## src/rtl/multi_sync_debounce.sv

```systemverilog
// Multi-channel input conditioner for asynchronous pins: synchroniser chain,
// debounce filter, registered edge pulses and per-channel saturating rise counters.
module multi_sync_debounce #(
    parameter  int WIDTH    = 4,
    parameter  int STAGES   = 2,
    parameter  int DEBOUNCE = 1,
    parameter  int CNT_W    = 8,
    localparam int SEL_W    = (WIDTH > 1) ? $clog2(WIDTH) : 1
) (
    input  logic             clk_in,
    input  logic             rst_in,
    input  logic [WIDTH-1:0] sig_in,
    output logic [WIDTH-1:0] sig_out,
    output logic [WIDTH-1:0] rise_out,
    output logic [WIDTH-1:0] fall_out,
    input  logic [SEL_W-1:0] cnt_sel,
    input  logic             cnt_clr,
    output logic [CNT_W-1:0] cnt_out,
    output logic             cnt_sat
);

    localparam int DB_W = (DEBOUNCE > 1) ? $clog2(DEBOUNCE + 1) : 1;
    localparam logic [DB_W-1:0] DB_LAST = DB_W'(DEBOUNCE - 1);

    logic [WIDTH-1:0] sync_q [STAGES];
    logic [WIDTH-1:0] s;

    logic [DB_W-1:0]  db_q [WIDTH];
    logic [DB_W-1:0]  db_d [WIDTH];
    logic [WIDTH-1:0] sig_q, sig_d;
    logic [WIDTH-1:0] rise_q, rise_d;
    logic [WIDTH-1:0] fall_q, fall_d;

    logic [CNT_W-1:0] cnt_q [WIDTH];
    logic [CNT_W-1:0] cnt_d [WIDTH];
    logic [CNT_W-1:0] cnt_out_q, cnt_out_d;
    logic             cnt_sat_q, cnt_sat_d;

    // Plain flop chain: nothing may sit between stages.
    always_ff @(posedge clk_in or posedge rst_in) begin
        if (rst_in) begin
            for (int i = 0; i < STAGES; i++) sync_q[i] <= '0;
        end else begin
            sync_q[0] <= sig_in;
            for (int i = 1; i < STAGES; i++) sync_q[i] <= sync_q[i-1];
        end
    end

    assign s = sync_q[STAGES-1];

    always_comb begin
        sig_d  = sig_q;
        rise_d = '0;
        fall_d = '0;
        for (int c = 0; c < WIDTH; c++) begin
            db_d[c] = '0;
            if (s[c] != sig_q[c]) begin
                if (db_q[c] == DB_LAST) begin
                    sig_d[c]  = s[c];
                    rise_d[c] = s[c];
                    fall_d[c] = !s[c];
                end else begin
                    db_d[c] = db_q[c] + DB_W'(1);
                end
            end
        end
    end

    // A clear coinciding with a rise loads 1 so the event is not lost.
    always_comb begin
        for (int c = 0; c < WIDTH; c++) begin
            cnt_d[c] = cnt_q[c];
            if (cnt_clr && (int'(cnt_sel) == c)) begin
                cnt_d[c] = rise_q[c] ? CNT_W'(1) : '0;
            end else if (rise_q[c] && !(&cnt_q[c])) begin
                cnt_d[c] = cnt_q[c] + CNT_W'(1);
            end
        end
    end

    always_comb begin
        cnt_out_d = '0;
        for (int c = 0; c < WIDTH; c++) begin
            if (int'(cnt_sel) == c) cnt_out_d = cnt_q[c];
        end
        cnt_sat_d = &cnt_out_d;
    end

    always_ff @(posedge clk_in or posedge rst_in) begin
        if (rst_in) begin
            sig_q     <= '0;
            rise_q    <= '0;
            fall_q    <= '0;
            cnt_out_q <= '0;
            cnt_sat_q <= 1'b0;
            for (int c = 0; c < WIDTH; c++) begin
                db_q[c]  <= '0;
                cnt_q[c] <= '0;
            end
        end else begin
            sig_q     <= sig_d;
            rise_q    <= rise_d;
            fall_q    <= fall_d;
            cnt_out_q <= cnt_out_d;
            cnt_sat_q <= cnt_sat_d;
            for (int c = 0; c < WIDTH; c++) begin
                db_q[c]  <= db_d[c];
                cnt_q[c] <= cnt_d[c];
            end
        end
    end

    assign sig_out  = sig_q;
    assign rise_out = rise_q;
    assign fall_out = fall_q;
    assign cnt_out  = cnt_out_q;
    assign cnt_sat  = cnt_sat_q;

endmodule

```

## config.mk

```make
export PLATFORM = ihp-sg13g2
export DESIGN_NAME = multi_sync_debounce
export DESIGN_NICKNAME = d
export VERILOG_FILES = /design/src/rtl/multi_sync_debounce.sv
export SDC_FILE = /design/constraint.sdc
export NUM_CORES = 1
export LEC_CHECK = 0
export BUFFER_PORTS_ARGS = -buffer_cell sg13g2_buf_2
export CAP_MARGIN = 10
export CORE_AREA = 18 18 129 132
export DETAILED_ROUTE_END_ITERATION = 8
export DIE_AREA = 0 0 147 150
export PLACE_DENSITY = 0.7
export SYNTH_ARGS = -nofsm -noshare
export SYNTH_HDL_FRONTEND = slang
export SYNTH_SLANG_ARGS = --single-unit
export TNS_END_PERCENT = 10
```

## constraint.sdc

```tcl
create_clock -name clk_in -period 3 [get_ports clk_in]
set_clock_uncertainty 0.1 [all_clocks]
set_input_delay 0.3 -clock clk_in [delete_from_list [all_inputs] [get_ports clk_in]]
set_output_delay 0.3 -clock clk_in [all_outputs]
set_load 0.005 [all_outputs]
```

==> impl_metrics.json <==
{
  "status": "finished with violations",
  "violations": "max-fanout violations",
  "die_area_um2": 22100,
  "reg2reg_depth": 4,
  "placed_area_um2": 5070,
  "ant_nets": 0,
  "antenna_cells": 0,
  "cp.arrival_ps": 1320,
  "path_max_fanout": 8,
  "max-slew-margin-rel": 0.874,
  "num_vias": 1822,
  "max_stage_delay_ps": 260,
  "startpoint_type": "register",
  "area.growth.synth_to_final_pct": 15.2,
  "core_um2": 12100,
  "place_hpwl_mm": 5.53,
  "antenna_found_initial": 0,
  "gr-usage-metal3": 0.0822,
  "synth_area_per_cell_um2": 21.4,
  "clockRootBuffer": "buf_4",
  "die_h_um": 150,
  "max_freq_mhz": 828,
  "grt.metal4_usage": 0,
  "max_cap_viol_count": 0,
  "io_pins": 30,
  "fin_area_um2": 5540,
  "netlist_area_um2": 4810,
  "grt_start_max_net_pins": 17,
  "holdPathEnd": "s[2]$_DFF_PP0_",
  "fp-row-count": 29,
  "placed_cells_incl_taps": 258,
  "crit_type": "register to register",
  "routedWlPerCell_um": 26.3,
  "grt_first_pass_wirelength_mm": 12.1,
  "hold_viol": 0,
  "p_leak_nw": 440,
  "cts_resized": 0,
  "setup_tns_ps": 0,
  "synth-warning-count": 1,
  "vias_per_cell": 6.46,
  "slowest_stage": "dfrbpq_1",
  "r2r_slack_ps": 1790,
  "drc": 0,
  "htreeDepth": 4,
  "timing.rr.end": "cnt_q[23]$_DFFE_PP0P_",
  "ir_drop_v": 0.00549,
  "syn_nets": 234,
  "clock_path_buffers": 2,
  "first_global_vias": 1922,
  "dr.pass1.iters": 4,
  "worstPathCellList": "and4_2, nand4_1, o21ai_1, and2_1",
  "routed_wirelength_mm": 7.42,
  "initial_core_util": 0.398,
  "fp.dieW_um": 147,
  "rsz0062_at_grt": "false",
  "ys_seq_area_frac": 0.621,
  "grt_busiest_layer": "Metal2",
  "layout-drive-gt1-share": 0.174,
  "whs_path_depth": 0,
  "netlist_instances": 225,
  "cts_tree": "built",
  "nWellTaps": 0,
  "fin_crit_sh": 0.403,
  "numPortBuffers": 29,
  "hp-class": "register to register",
  "drv_slew": 0,
  "numCtsBuffers": 17,
  "worst_ep_required_time_ps": 3110,
  "p_per_area_nw_per_um2": 362,
  "layout.cells.non_filler": 282,
  "end_kind": "register",
  "insertion_delay_ps": 330,
  "grt_use_total": 0.0505,
  "path_buf_inv": 0,
  "worst_hold_startpoint": "sync_q[6]$_DFF_PP0_",
  "fill_cells": 705,
  "setup_violations": 0,
  "metal2_usage": 0.125,
  "tightest_slew_ps": 316,
  "path_clk_slew_ps": 30,
  "grt_overflow": 0,
  "timing.rr.start": "cnt_q[16]$_DFFE_PP0P_",
  "drt_iter0_drc": 125,
  "worst_path_dominant_cell_family": "simple AND/OR/NAND/NOR gates",
  "min_period_ps": 1210,
  "cts.sinks": 61,
  "final_nets": 290,
  "synth_cell_types": 27,
  "synth_seq_cells": 61,
  "drv_fanout": 1,
  "routabilityCongestion": 0.476
}
[synth_stat cells]
library cell	count	area share
nand4_1	7	0.016
nor3_1	10	0.019
nor2b_2	1	0.0026
and4_2	1	0.0034
or2_1	1	0.0019
dfrbpq_1	61	0.62
o21ai_1	10	0.019
and2_1	8	0.015
mux4_1	8	0.063
nand2b_1	4	0.0075
nor4_2	1	0.0045
nand3_1	12	0.023
nor2_1	12	0.018
mux2_1	4	0.015
a221oi_1	5	0.015
buf_1	4	0.0060
nor2b_1	12	0.023
inv_1	12	0.014
a21oi_1	27	0.051
buf_8	2	0.0098
buf_2	2	0.0038
and3_1	7	0.018
nand2_1	7	0.011
and4_1	4	0.012
xnor2_1	1	0.0030
nand3b_1	1	0.0026
or3_1	1	0.0026
[logic make-up after synthesis]
logic type	synth area share
buffers and inverters	0.0332
muxes	0.0784
and+or+nand+nor	0.179
DFF	0.621
xor gates and xnor gates	0.00302
AOI/OAI and AO/OA	0.0848
[layout make-up]
class                           instances  area [µm²]  area share
Sequential cell                        61        2990       0.539
Clock buffer                           17         392      0.0707
Multi-Input combinational cell        144        1660       0.300
Clock inverter                          3        16.3     0.00295
Timing Repair Buffer                   45         415      0.0750
Inverter                               12        65.3      0.0118
[cell usage in the layout (no fill, tap or decap)]
cell,instances
a221oi_1,5
or2_1,1
nand2b_1,4
a21oi_1,27
nor2b_1,12
nand3_1,12
buf_2,29
nor3_1,10
buf_1,12
dlygate4sd3_1,4
and2_1,8
and4_1,4
nor2_1,12
buf_4,1
inv_1,15
dfrbpq_1,61
and3_1,7
nand4_1,7
nor2b_2,1
xnor2_1,1
and4_2,1
nand2_1,7
mux4_1,8
nor4_2,1
buf_8,16
nand3b_1,1
or3_1,1
o21ai_1,10
mux2_1,4
[metal layers]
layer	wire, µm	share of wire
Metal2	3910	0.53
Metal3	3450	0.47
Metal4	55	0.0074
Metal5	0	0
[per-stage QoR]
stage                      util  hold slack [ps]  setup WS, ps  power [mW]
after global placement    0.419             83.8          1620        1.39
after detailed placement  0.419             84.2          1570        1.39
after floorplan               -             83.6          1320        1.33
final                     0.458             92.8          1790        2.01
after CTS                 0.458             84.1          1810        2.02
after global routing      0.458             95.1          1710        2.08
[flip-flops by register name (all words and copies together) (netlist names)]
register / flops
s: 4
rise_out: 4
fall_out: 4
cnt_out: 8
sync_q: 4
cnt_sat: 1
cnt_q: 32
sig_out: 4
[report_power, final]
| part | total [mW] | internal [mW] | switching (mW) |
|---|---|---|---|
| Combinational | 0.123 | 0.0683 | 0.0544 |
| Clock | 0.623 | 0.404 | 0.219 |
| Sequential | 1.26 | 1.20 | 0.0585 |
[worst max path at each step]
stage                          startpoint                    end  cells past startpoint
floorplan                          rst_in   cnt_out[0]$_DFF_PP0_                      1
global placement                   rst_in   cnt_out[6]$_DFF_PP0_                      5
detailed placement             cnt_sel[0]   cnt_q[0]$_DFFE_PP0P_                      5
CTS                 cnt_q[16]$_DFFE_PP0P_  cnt_q[23]$_DFFE_PP0P_                      4
global route        cnt_q[16]$_DFFE_PP0P_  cnt_q[23]$_DFFE_PP0P_                      4
finish              cnt_q[16]$_DFFE_PP0P_  cnt_q[23]$_DFFE_PP0P_                      4
[repair_timing]
action	in CTS	in global routing
hold buffers	4	0
setup buffers	0	0
hold endpoints to repair	4	0
Power figures use the tool's default switching activity.
